===== src/rtl/bus_arb_pkg.sv =====
// Shared types and constants for the two-master system bus arbiter.
// Build option: BUS_ARB_TIMEOUT_EN enables the forced-rotation hold timer.
package bus_arb_pkg;

    // System bus widths
    localparam int BUS_ADDR_W = 32;
    localparam int BUS_DATA_W = 32;

    // Hold counter width; MAX_HOLD is limited to 2..255 so it fits
    localparam int HOLD_CNT_W = 8;

    // Arbiter ownership states
    typedef enum logic [1:0] {
        IDLE = 2'd0,
        OWN0 = 2'd1,
        OWN1 = 2'd2
    } arb_state_t;

    // Index of a bus master
    typedef logic master_idx_t;

    localparam master_idx_t MASTER0 = 1'b0;
    localparam master_idx_t MASTER1 = 1'b1;

    // Ownership state belonging to a given master
    function automatic arb_state_t own_state(input master_idx_t m);
        return (m == MASTER1) ? OWN1 : OWN0;
    endfunction

    // Next ownership state from the registered state and the sampled requests.
    // A tie from IDLE goes to the master that did not own the bus last.
    // An owner that drops its request hands over directly when the other
    // master is waiting; a preempt moves ownership even if the owner holds on.
    function automatic arb_state_t arb_next_state(
        input arb_state_t  st,
        input logic        req0,
        input logic        req1,
        input master_idx_t last,
        input logic        preempt
    );
        arb_state_t nxt;
        nxt = IDLE;
        case (st)
            IDLE: begin
                if (req0 && req1)
                    nxt = own_state(master_idx_t'(~last));
                else if (req0)
                    nxt = OWN0;
                else if (req1)
                    nxt = OWN1;
                else
                    nxt = IDLE;
            end
            OWN0: begin
                if (req0 && !preempt)
                    nxt = OWN0;
                else if (req1)
                    nxt = OWN1;
                else
                    nxt = IDLE;
            end
            OWN1: begin
                if (req1 && !preempt)
                    nxt = OWN1;
                else if (req0)
                    nxt = OWN0;
                else
                    nxt = IDLE;
            end
            default: nxt = IDLE;
        endcase
        return nxt;
    endfunction

endpackage


===== src/rtl/bus_arb_hold_timer.sv =====
// Hold timer for the bus arbiter: counts cycles the current owner keeps the
// bus while the other master waits, and flags a forced rotation once the
// owner has had MAX_HOLD such cycles. Only instantiated with BUS_ARB_TIMEOUT_EN.
module bus_arb_hold_timer
    import bus_arb_pkg::*;
#(
    parameter int MAX_HOLD = 16
) (
    input  logic i_clk,
    input  logic i_rst_n,
    input  logic i_owning,
    input  logic i_owner_req,
    input  logic i_other_req,
    output logic o_preempt
);

    localparam logic [HOLD_CNT_W-1:0] LP_LIMIT = HOLD_CNT_W'(MAX_HOLD - 1);

    logic [HOLD_CNT_W-1:0] r_count;

    // Rotation is due when the limit is reached and the other master still waits
    assign o_preempt = i_owning && i_other_req && (r_count == LP_LIMIT);

    // Count while the owner keeps the bus under contention; any change of
    // ownership (or idle) restarts from zero so every new owner gets a full budget
    always_ff @(posedge i_clk or negedge i_rst_n) begin
        if (!i_rst_n) begin
            r_count <= '0;
        end else if (i_owning && i_owner_req && !o_preempt) begin
            if (i_other_req)
                r_count <= r_count + 1'b1;
        end else begin
            r_count <= '0;
        end
    end

endmodule


===== src/rtl/bus_arbiter.sv =====
// Two-master system bus arbiter (CPU core plus DMA/debug master).
// Registered grants, round-robin tie break, bus mux driven from the
// registered ownership so requests never reach the bus combinationally.
// Build option: define BUS_ARB_TIMEOUT_EN to force rotation after MAX_HOLD
// contended cycles; without it the owner keeps the bus until it lets go.
module bus_arbiter
    import bus_arb_pkg::*;
#(
    parameter int MAX_HOLD = 16
) (
    input  logic                  clk,
    input  logic                  reset,

    input  logic                  m0Req,
    output logic                  m0Grant,
    input  logic [BUS_ADDR_W-1:0] m0Address,
    input  logic [BUS_DATA_W-1:0] m0DataOut,
    input  logic                  m0WriteEnable,
    output logic [BUS_DATA_W-1:0] m0DataIn,

    input  logic                  m1Req,
    output logic                  m1Grant,
    input  logic [BUS_ADDR_W-1:0] m1Address,
    input  logic [BUS_DATA_W-1:0] m1DataOut,
    input  logic                  m1WriteEnable,
    output logic [BUS_DATA_W-1:0] m1DataIn,

    output logic [BUS_ADDR_W-1:0] address,
    output logic [BUS_DATA_W-1:0] dataOut,
    output logic                  busWriteEnable,
    input  logic [BUS_DATA_W-1:0] dataIn
);

    // Reject hold limits the 8-bit counter cannot represent
    if (MAX_HOLD < 2 || MAX_HOLD > 255) begin : g_bad_max_hold
        $error("bus_arbiter: MAX_HOLD must be in 2..255");
    end

    arb_state_t  r_state;
    master_idx_t r_last_owner;
    logic        r_m0_grant;
    logic        r_m1_grant;

    arb_state_t  w_next_state;
    logic        w_preempt;

`ifdef BUS_ARB_TIMEOUT_EN
    logic w_owning;
    logic w_owner_req;
    logic w_other_req;

    assign w_owning    = (r_state != IDLE);
    assign w_owner_req = r_m0_grant ? m0Req : m1Req;
    assign w_other_req = r_m0_grant ? m1Req : m0Req;

    bus_arb_hold_timer #(
        .MAX_HOLD (MAX_HOLD)
    ) u_hold_timer (
        .i_clk       (clk),
        .i_rst_n     (reset),
        .i_owning    (w_owning),
        .i_owner_req (w_owner_req),
        .i_other_req (w_other_req),
        .o_preempt   (w_preempt)
    );
`else
    assign w_preempt = 1'b0;
`endif

    assign w_next_state = arb_next_state(r_state, m0Req, m1Req, r_last_owner, w_preempt);

    // Ownership FSM: state, last owner and grant flops all move on the same edge
    always_ff @(posedge clk or negedge reset) begin
        if (!reset) begin
            r_state      <= IDLE;
            r_last_owner <= MASTER1;
            r_m0_grant   <= 1'b0;
            r_m1_grant   <= 1'b0;
        end else begin
            r_state    <= w_next_state;
            r_m0_grant <= (w_next_state == OWN0);
            r_m1_grant <= (w_next_state == OWN1);
            if (w_next_state == OWN0)
                r_last_owner <= MASTER0;
            else if (w_next_state == OWN1)
                r_last_owner <= MASTER1;
        end
    end

    assign m0Grant = r_m0_grant;
    assign m1Grant = r_m1_grant;

    // Bus and read-data routing from the registered owner; a master without
    // the grant sees zero read data and cannot reach the write strobe
    always_comb begin
        address        = '0;
        dataOut        = '0;
        busWriteEnable = 1'b0;
        m0DataIn       = '0;
        m1DataIn       = '0;
        if (r_m0_grant) begin
            address        = m0Address;
            dataOut        = m0DataOut;
            busWriteEnable = m0WriteEnable;
            m0DataIn       = dataIn;
        end else if (r_m1_grant) begin
            address        = m1Address;
            dataOut        = m1DataOut;
            busWriteEnable = m1WriteEnable;
            m1DataIn       = dataIn;
        end
    end

endmodule


===== config.mk =====
export PLATFORM = asap7
export DESIGN_NAME = bus_arbiter
export DESIGN_NICKNAME = d
export VERILOG_FILES = /design/src/rtl/bus_arb_pkg.sv /design/src/rtl/bus_arb_hold_timer.sv /design/src/rtl/bus_arbiter.sv
export SDC_FILE = /design/constraint.sdc
export NUM_CORES = 1
export LEC_CHECK = 0
export ABC_AREA = 0
export CAP_MARGIN = 20
export CORE_MARGIN = 2.5
export CORE_UTILIZATION = 40
export CORNER = TC
export CTS_BUF_LIST = BUFx4_ASAP7_75t_R
export CTS_CLUSTER_DIAMETER = 8
export DETAILED_ROUTE_END_ITERATION = 6
export DONT_BUFFER_PORTS = 1
export SYNTH_ARGS = -nofsm -noshare
export SYNTH_HDL_FRONTEND = slang
export SYNTH_HIERARCHICAL = 1
export SYNTH_MINIMUM_KEEP_SIZE = 0
export SYNTH_SLANG_ARGS = --single-unit

===== constraint.sdc =====
# times in ps, capacitances in fF
create_clock -name clk -period 170 [get_ports clk]
set_input_delay 17 -clock clk [delete_from_list [all_inputs] [get_ports clk]]
set_output_delay 17 -clock clk [all_outputs]
set_load 0.5 [all_outputs]

==> PnR_summary.wiki, run 1 <==
{| class="wikitable"
! Metric !! Value
|-
| Relative slew margins || 0.8663
|-
| RD Place Congestion || 0.5717
|-
| DRC Markers || 0
|-
| Worst-margin pin slew || 42.77 ps
|-
| Static leakage || 32.92 nW
|-
| Count of TritonRoute iterations in the first routing pass || 4
|-
| Sequential area share after synthesis || 0.04875
|-
| Count of buffer and inverter cells on the critical path || 2
|-
| Maximum number of pins on one net before global-route repair || 36
|-
| Worst-case setup slack after placement || -26.55 ps
|-
| Most common cell after layout, fill and taps aside || AND3x1_ASAP7_75t_R
|-
| Final hold violation count || 0
|-
| Combinational fraction of design power || 0.867
|-
| PnR worst setup slack || -67.33 ps
|-
| Number of nets in the finished design || 418
|-
| Number of distinct library cells after synthesis || 21
|-
| Post-synthesis cell count || 241
|-
| Power density of the placed cells || 20,780 nW/um^2
|-
| Slowest stage delay, CP || 60 ps
|-
| Cell with the largest stage delay on the worst path || DFFASRHQNx1_ASAP7_75t_R
|-
| Largest buffer count on any clock path || 2
|-
| Switching Share || 0.4053
|-
| Average wire per cell in the routed design || 4.738 um
|-
| Pins Over Slew Limit || 0
|-
| Initial core utilization || 0.4233
|-
| Sequence of cells on the critical path || BUFx6f > BUFx10 > AND3x1 > AO21x1
|-
| Total detailed-routing wirelength || 1445 um
|-
| GRT Total Usage || 0.09849
|-
| Arr. time, crit path || 220 ps
|-
| CTS tree || done
|-
| Post-Layout Inst Area || 30.41 um^2
|-
| Clock-pin slew of the registers on the worst-case setup and hold paths || 11 ps
|-
| Final hold slack || 0.9552 ps
|-
| Setup repair after global routing missed its margin || true
|-
| Clock share of power || 0.085
|-
| Count of nets left with antenna violations after detail routing || 0
|-
| Total power of the final layout || 632.1 uW
|-
| Growth of design area from synthesis to finish || 30.38%
|-
| Initial drt markers || 76
|-
| Row count || 27
|-
| Number of setup violations in the final report || 134
|-
| Worst clock skew || 1.130 ps
|-
| Core outline area || 55.11 um^2
|-
| Worst skew pair latency || 45 ps
|-
| Cell class contributing the biggest share of worst-path delay || buffers and inverters
|-
| Violated checks || negative setup slack
|-
| Area occupied by multi-input gates || 20.02 um^2
|-
| Buffers on Ports || 0
|-
| Final Critical Period || 237.3 ps
|-
| Footprint of the flip-flops and latches || 1.137 um^2
|-
| Die width || 12.64 um
|-
| Via count of the first global-routing pass || 2,585
|-
| Share of the clock period used by the worst path || 1.396
|-
| Hold/Removal Path Class || input pin to register
|-
| Peak supply drop || 4.611 mV
|-
| Share of post-route cells with drive strength above 1 || 0.3386
|-
| I/O pin count || 297
|-
| Vertical extent of the die || 12.64 um
|-
| Gr ovfl total || 0
|-
| Clock sink count || 3
|-
| Psw || 256.2 uW
|-
| Global-route wire length before repair || 1890 um
|-
| Worst-path fanout max || 29
|-
| Per-cell via count in the routed design || 8.820
|-
| Total half-perimeter wirelength after legalization and detailed placement || 1194 um
|-
| Category of the most critical setup path || register to primary output
|-
| Crit path required time || 153 ps
|-
| Result of the run || finished with violations
|-
| Most frequent cells in the layout || 96 x AND3x1_ASAP7_75t_R, 60 x AO21x1_ASAP7_75t_R, 32 x AND2x4_ASAP7_75t_R
|-
| Count of vias placed by the detailed router || 2,690
|-
| ANT cells || 0
|-
| Synthesized area per cell || 0.09680 um^2
|-
| Number of warnings issued by yosys || 32
|-
| Highest clock rate || 4214 MHz
|-
| Area of the mapped netlist || 23.33 um^2
|-
| Area of the die || 159.7 um^2
|-
| H-tree Lvls || 1
|-
| Number of buffers added by the clock tree synthesis step || 3
|-
| Fill cells || 291
|-
| Number of storage elements in the synthesis netlist || 3
|-
| Maxcap violations || 0
|-
| Core utilization of the finished layout || 0.5519
|-
| Internal || 375.9 uW
|-
| Instance area after placement || 22.64 um^2
|-
| Setup crit start kind || register
|-
| Clk Tree Root Cell || BUFx4_ASAP7_75t_R
|-
| Sequential Power Share || 0.048
|-
| Capturing element type of the critical path || primary output
|}
-- repair_timing --
item                                    4_1_cts  5_1_grt
cloned                                       12        0
hold buffers                                  7        0
endpoints found under the setup margin      134      134
setup buffers                                 6        1
gates resized for setup                      59       34
pin swaps                                     9       16
endpoints found under the hold margin         5        0
-- area by class of cell --
| class | instances | share of cell area |
|---|---|---|
| Tie cell | 3 | 0.004314 |
| Multi-Input combinational cell | 203 | 0.6582 |
| Sequential cell | 3 | 0.03739 |
| Clock buffer | 4 | 0.01342 |
| Inverter | 3 | 0.009108 |
| Tap cell | 54 | 0.05177 |
| Timing Repair Buffer | 35 | 0.2258 |
-- per-stage QoR --
step / std cells / TNS [ps]
2_1_floorplan: 243 / -506.1
3_3_place_gp: 276 / -1502
3_5_place_dp: 276 / -1583
4_1_cts: 305 / -7069
5_1_grt: 305 / -8122
6_report: 305 / -7387
-- cells in the mapped netlist --
cell / n / area, um^2
AND2x2_ASAP7_75t_R: 32 / 2.799
AND3x1_ASAP7_75t_R: 96 / 8.398
AND3x4_ASAP7_75t_R: 2 / 0.4082
AO21x1_ASAP7_75t_R: 60 / 5.249
AO21x2_ASAP7_75t_R: 6 / 0.6124
AOI21x1_ASAP7_75t_R: 1 / 0.1166
BUFx12f_ASAP7_75t_R: 4 / 1.050
BUFx2_ASAP7_75t_R: 9 / 0.6561
BUFx3_ASAP7_75t_R: 8 / 0.6998
BUFx4f_ASAP7_75t_R: 2 / 0.2333
BUFx6f_ASAP7_75t_R: 8 / 1.166
DFFASRHQNx1_ASAP7_75t_R: 3 / 1.137
INVx1_ASAP7_75t_R: 1 / 0.04374
INVx2_ASAP7_75t_R: 1 / 0.05832
INVx4_ASAP7_75t_R: 1 / 0.08748
NOR2x1_ASAP7_75t_R: 1 / 0.08748
OA211x2_ASAP7_75t_R: 1 / 0.1166
OA21x2_ASAP7_75t_R: 1 / 0.1021
OR2x2_ASAP7_75t_R: 2 / 0.1750
OR3x1_ASAP7_75t_R: 1 / 0.08748
TIEHIx1_ASAP7_75t_R: 1 / 0.04374
-- power groups by stage --
stage	clock network [mW]	registers [mW]	logic (mW)
finish	0.0539	0.0302	0.548
global route	0.0558	0.0307	0.574
CTS	0.0535	0.0302	0.513
detailed placement	0	0.0324	0.382
global placement	0	0.0324	0.382
floorplan	0	0.0314	0.388
-- kinds of logic after synthesis --
group                  after synthesis  synth area share
DFF                                  3           0.04875
other                                1          0.001875
AOI/OAI and AO/OA                   69            0.2656
buffers and inverters               34            0.1713
and+or+nand+nor                    134            0.5125
-- per-layer routing --
layer	GRT usage	part of all wire	up-vias	routed length, um
M1	-	-	873	-
M2	0.1363	0.24	1230	354
M3	0.1365	0.32	407	466
M4	0.1336	0.25	180	359
M5	0.1009	0.18	0	265
M6	0	0	0	0
M7	0	0	-	0
-- sequential cells by signal, indices dropped and copies added (netlist names) --
signal        flops
r_state           1
r_last_owner      1
m1Grant           1
-- final timing paths --
check	start	to	slack, ps	cells past startpoint
worst max-delay path	r_state[0]	dataOut[8]	-67	4
worst min-delay path	m1Req	r_state[0]	1	3
worst min register to register	r_last_owner	r_state[0]	82	2
max in group asynchronous	reset	r_last_owner	136	4
worst max register to register	r_state[0]	r_last_owner	-27	4
min in group asynchronous	reset	r_state[0]	11	4
-- worst min-delay path, delay by kind of cell --
family	cells	cell delay (ps)
AND/OR/NAND/NOR	1	18
buffers and inverters	1	15
AO/OA/AOI/OAI	1	9
(Power assumes the default switching activity.)
==> run 2, diff against run 1 <==
- CAP_MARGIN: 20 -> default
- CORE_UTILIZATION: 40 -> 45
==> PnR_summary.wiki, run 2 (same netlist as run 1, synthesis figures left out) <==
{| class="wikitable"
! Metric !! Value
|-
| Initial core utilization || 0.4848
|-
| Result of the run || finished with violations
|-
| Static leakage || 26.52 nW
|-
| Capturing element type of the critical path || primary output
|-
| Worst clock skew || 0.7841 ps
|-
| Buffers on Ports || 0
|-
| Die width || 12.20 um
|-
| Count of TritonRoute iterations in the first routing pass || 4
|-
| Maxcap violations || 0
|-
| Average wire per cell in the routed design || 4.683 um
|-
| Via count of the first global-routing pass || 2,522
|-
| Clock sink count || 3
|-
| Final hold violation count || 0
|-
| Relative slew margins || 0.8724
|-
| Number of setup violations in the final report || 134
|-
| Total detailed-routing wirelength || 1405 um
|-
| Worst-margin pin slew || 40.82 ps
|-
| Violated checks || negative setup slack
|-
| Row count || 25
|-
| Most common cell after layout, fill and taps aside || AND3x1_ASAP7_75t_R
|-
| Arr. time, crit path || 218 ps
|-
| Pins Over Slew Limit || 0
|-
| CTS tree || done
|-
| Count of nets left with antenna violations after detail routing || 0
|-
| Number of nets in the finished design || 417
|-
| Maximum number of pins on one net before global-route repair || 55
|-
| Worst skew pair latency || 44 ps
|-
| Worst-path fanout max || 27
|-
| Category of the most critical setup path || register to primary output
|-
| Vertical extent of the die || 12.20 um
|-
| Core outline area || 48.11 um^2
|-
| Power density of the placed cells || 20,890 nW/um^2
|-
| Share of post-route cells with drive strength above 1 || 0.3360
|-
| DRC Markers || 0
|-
| Final TNS setup || -7060 ps
|-
| Per-cell via count in the routed design || 8.927
|-
| Count of buffer and inverter cells on the critical path || 2
|-
| Hold/Removal Path Class || input pin to register
|-
| Cell with the largest stage delay on the worst path || DFFASRHQNx1_ASAP7_75t_R
|-
| Final Critical Period || 234.5 ps
|-
| Share of the clock period used by the worst path || 1.380
|-
| RD Place Congestion || 0.5676
|-
| PnR worst setup slack || -64.55 ps
|-
| Core utilization of the finished layout || 0.5579
|-
| Initial drt markers || 87
|-
| Setup repair after global routing missed its margin || true
|-
| H-tree Lvls || 1
|-
| Worst-case setup slack after placement || -22.31 ps
|-
| Global-route wire length before repair || 1805 um
|-
| Number of buffers added by the clock tree synthesis step || 3
|-
| Total half-perimeter wirelength after legalization and detailed placement || 1188 um
|-
| Clk Tree Root Cell || BUFx4_ASAP7_75t_R
|-
| Growth of design area from synthesis to finish || 15.06%
|-
| Cell class contributing the biggest share of worst-path delay || flip-flops
|-
| GRT Total Usage || 0.1010
|-
| Crit path required time || 153 ps
|-
| Gr ovfl total || 0
|-
| I/O pin count || 297
|-
| Clock-pin slew of the registers on the worst-case setup and hold paths || 10 ps
|-
| Peak supply drop || 4.423 mV
|-
| Largest buffer count on any clock path || 2
|-
| Count of vias placed by the detailed router || 2,678
|-
| Highest clock rate || 4264 MHz
|-
| Area of the die || 148.8 um^2
|-
| Most frequent cells in the layout || 96 x AND3x1_ASAP7_75t_R, 60 x AO21x1_ASAP7_75t_R, 32 x AND2x2_ASAP7_75t_R
|-
| Setup crit start kind || register
|-
| Sequence of cells on the critical path || INVx4 > BUFx16f > AND3x1 > AO21x1
|-
| ANT cells || 0
|-
| Slowest stage delay, CP || 70 ps
|}
==> run 2: cell types whose count changed in the layout (fill, tap and decap cells not counted), moves of 2 or more <==
cell	previous run	this run
BUFx6f_ASAP7_75t_R	2	6
AND2x2_ASAP7_75t_R	0	32
BUFx12f_ASAP7_75t_R	20	9
BUFx4_ASAP7_75t_R	4	7
AND2x4_ASAP7_75t_R	32	0
BUFx3_ASAP7_75t_R	2	4
==> run 2: through the flow <==
step,hold WS [ps],power (mW),std cells,instance area [um^2]
after floorplan,-9.668,0.4198,243,23.65
after global placement,-8.821,0.4186,275,22.79
after detailed placement,-8.797,0.4189,275,22.79
after CTS,1.809,0.5247,292,25.41
after global routing,3.078,0.5872,300,26.84
final,1.538,0.5608,300,26.84
==> run 2: final timing paths <==
kind                       slack, ps      endpoint          from  cells past startpoint
min reg2reg                       81    r_state[0]  r_last_owner                      2
max reg2reg                      -21       m1Grant       m1Grant                      4
min in group asynchronous         11       m1Grant         reset                      4
min                                2    r_state[0]         m1Req                      3
max in group asynchronous        136  r_last_owner         reset                      4
max                              -65   address[21]       m1Grant                      4
==> run 2: cell type report <==
cell class / instances / area, um^2
fillers: 277 / 21.27
multi-input cells: 203 / 18.15
repair buffers: 34 / 5.278
well taps: 50 / 1.458
flip-flops and latches: 3 / 1.137
clock buffers: 4 / 0.4082
inverters: 3 / 0.2770
tie cells: 3 / 0.1312
==> run 2: power breakdown <==
group          switching (mW)  internal [mW]  total [mW]  leakage (nW)
registers             0.00477         0.0251      0.0299         0.520
clock network          0.0115         0.0415      0.0530         0.477
logic                   0.221          0.257       0.478          25.5
==> run 2: worst register-to-register path, stage delays in order (launching register included) <==
cell	delay [ps]
DFFASRHQNx1_ASAP7_75t_R	70
INVx4_ASAP7_75t_R	22
BUFx10_ASAP7_75t_R	33
OA211x2_ASAP7_75t_R	32
OR2x2_ASAP7_75t_R	20
==> run 2: what timing repair did <==
action / in CTS / in global routing
resized for setup: 26 / 11
gates cloned: 5 / 6
endpoints found under the setup margin: 134 / 134
hold buffers: 7 / 0
pin swaps: 2 / 3
setup buffers: 2 / 2
endpoints found under the hold margin: 5 / 0
==> run 2: metal layers <==
layer	global-route usage	routed length, um	up-vias
M4	0.1601	411	172
M5	0.1017	256	4
M2	0.1190	285	1204
M6	0	3	2
M3	0.1419	449	425
M7	0	0	-
M1	-	-	871
==> run 3, diff against run 2 <==
==> constraint.sdc (replaced) <==
# times in ps, capacitances in fF
create_clock -name clk -period 170 [get_ports clk]
set_input_delay 0 -clock clk [delete_from_list [all_inputs] [get_ports clk]]
set_output_delay 0 -clock clk [all_outputs]
set_load 0.5 [all_outputs]
==> PnR_summary.wiki, run 3 (same netlist as run 1, synthesis figures left out) <==
{| class="wikitable"
! Metric !! Value
|-
| Result of the run || finished with violations
|-
| Violated checks || negative setup slack
|-
| Growth of design area from synthesis to finish || 10.56%
|-
| Global-route wire length before repair || 1782 um
|-
| Number of setup violations in the final report || 131
|-
| Worst clock skew || 0.6073 ps
|-
| Peak supply drop || 4.344 mV
|-
| RD Place Congestion || 0.5892
|-
| Most heavily used metal layer in global routing || M3
|-
| Power density of the placed cells || 20,290 nW/um^2
|-
| ANT cells || 0
|-
| Arr. time, crit path || 220 ps
|-
| Clock sink count || 3
|-
| Via count of the first global-routing pass || 2,500
|-
| DRC Markers || 0
|-
| Largest buffer count on any clock path || 2
|-
| Count of vias placed by the detailed router || 2,652
|-
| CTS tree || done
|-
| Global Route M4 Usage || 0.1380
|-
| Clk Tree Root Cell || BUFx4_ASAP7_75t_R
|-
| Average wire per cell in the routed design || 4.652 um
|-
| Area of the die || 148.8 um^2
|-
| Crit path required time || 170 ps
|-
| Maxcap violations || 0
|-
| Worst skew pair latency || 43 ps
|-
| M2 Usage GRT || 0.1251
|-
| Relative slew margins || 0.8606
|-
| Most common cell after layout, fill and taps aside || AND3x1_ASAP7_75t_R
|-
| I/O pin count || 297
|-
| GRT Total Usage || 0.09908
|-
| Static leakage || 24.70 nW
|-
| Most frequent cells in the layout || 96 x AND3x1_ASAP7_75t_R, 60 x AO21x1_ASAP7_75t_R, 32 x AND2x2_ASAP7_75t_R
|-
| Final Critical Period || 219.9 ps
|-
| Core outline area || 48.11 um^2
|-
| Gr ovfl total || 0
|-
| Maximum number of pins on one net before global-route repair || 39
|-
| Capturing element type of the critical path || primary output
|-
| Total half-perimeter wirelength after legalization and detailed placement || 1198 um
|-
| Worst-case setup slack after placement || 2.576 ps
|-
| Setup crit start kind || register
|-
| Per-cell via count in the routed design || 8.959
|-
| Number of nets in the finished design || 413
|-
| Worst-path fanout max || 38
|-
| H-tree Lvls || 1
|-
| Category of the most critical setup path || register to primary output
|-
| Buffers on Ports || 0
|-
| Total detailed-routing wirelength || 1377 um
|-
| Vertical extent of the die || 12.20 um
|-
| M3 Usage GRT || 0.1417
|-
| Final hold violation count || 0
|-
| Initial drt markers || 85
|-
| Number of cells in the design after placement || 273
|-
| Count of TritonRoute iterations in the first routing pass || 3
|-
| Highest clock rate || 4549 MHz
|-
| Count of nets left with antenna violations after detail routing || 0
|-
| Share of post-route cells with drive strength above 1 || 0.3252
|-
| Initial core utilization || 0.4848
|-
| Number of buffers added by the clock tree synthesis step || 3
|-
| Pins Over Slew Limit || 0
|-
| Hold/Removal Path Class || input pin to register
|-
| Die width || 12.20 um
|-
| PnR worst setup slack || -49.85 ps
|-
| Clock-pin slew of the registers on the worst-case setup and hold paths || 10 ps
|-
| Worst-margin pin slew || 44.61 ps
|-
| Row count || 25
|-
| Non-filler instance count after layout || 296
|-
| Total power of the final layout || 523.3 uW
|-
| Share of the clock period used by the worst path || 1.293
|-
| Setup repair after global routing missed its margin || true
|}
==> run 3: cell types whose count changed in the layout (fill, tap and decap cells not counted) <==
cell	delta
BUFx12f_ASAP7_75t_R	-4
BUFx2_ASAP7_75t_R	+4
BUFx3_ASAP7_75t_R	-2
BUFx4_ASAP7_75t_R	-2
BUFx4f_ASAP7_75t_R	-3
BUFx6f_ASAP7_75t_R	+3
==> run 3: per-stage QoR <==
step	TNS [ps]	cell area [um^2]	hold WS, ps	util
after floorplan	-9.666	23.50	-26.67	-
after global placement	0	22.61	-25.85	0.4700
after detailed placement	0	22.61	-25.94	0.4700
after CTS	-4300	24.93	1.810	0.5182
after global routing	-5355	25.79	2.372	0.5361
final	-4606	25.79	2.000	0.5361
==> run 3: path summary, 6_finish.rpt <==
check | start | to | slack (ps) | depth (start not counted)
max | r_state[0] | dataOut[16] | -50 | 4
min | m1Req | r_state[0] | 2 | 4
max reg2reg | r_state[0] | r_last_owner | -7 | 5
min reg2reg | r_last_owner | r_state[0] | 82 | 2
max in group asynchronous | reset | r_last_owner | 137 | 5
min in group asynchronous | reset | r_state[0] | 10 | 5
==> run 3: where the power goes <==
| group | leakage, nW | total [mW] | switching, mW | internal, mW |
|---|---|---|---|---|
| combinational | 23.7 | 0.442 | 0.212 | 0.230 |
| clock | 0.477 | 0.0514 | 0.00991 | 0.0415 |
| sequential | 0.520 | 0.0301 | 0.00496 | 0.0252 |
==> run 3: layout make-up <==
class	instances	area, um^2
tie	3	0.1312
timing repair buffer	30	4.228
multi-input combinational	203	18.15
clock buffer	4	0.4082
inverter	3	0.2770
tap	50	1.458
sequential	3	1.137
fill	271	22.32
==> run 3: metal layers <==
layer	wire, um	vias to the layer above
M3	445	400
M2	289	1209
M7	0	-
M1	-	863
M6	0	2
M5	280	2
M4	362	176
==> run 3: critical path, stage by stage (launching register included) <==
cell	delay, ps
DFFASRHQNx1_ASAP7_75t_R	58
BUFx6f_ASAP7_75t_R	29
BUFx10_ASAP7_75t_R	32
AND3x1_ASAP7_75t_R	23
AO21x1_ASAP7_75t_R	23
==> run 3: what timing repair did <==
action	CTS	global route
resized for setup	18	9
endpoints found under the hold margin	6	0
setup endpoints to repair	130	132
cloned	4	3
hold buffers	10	0
setup buffers	0	2
pin swaps	0	1
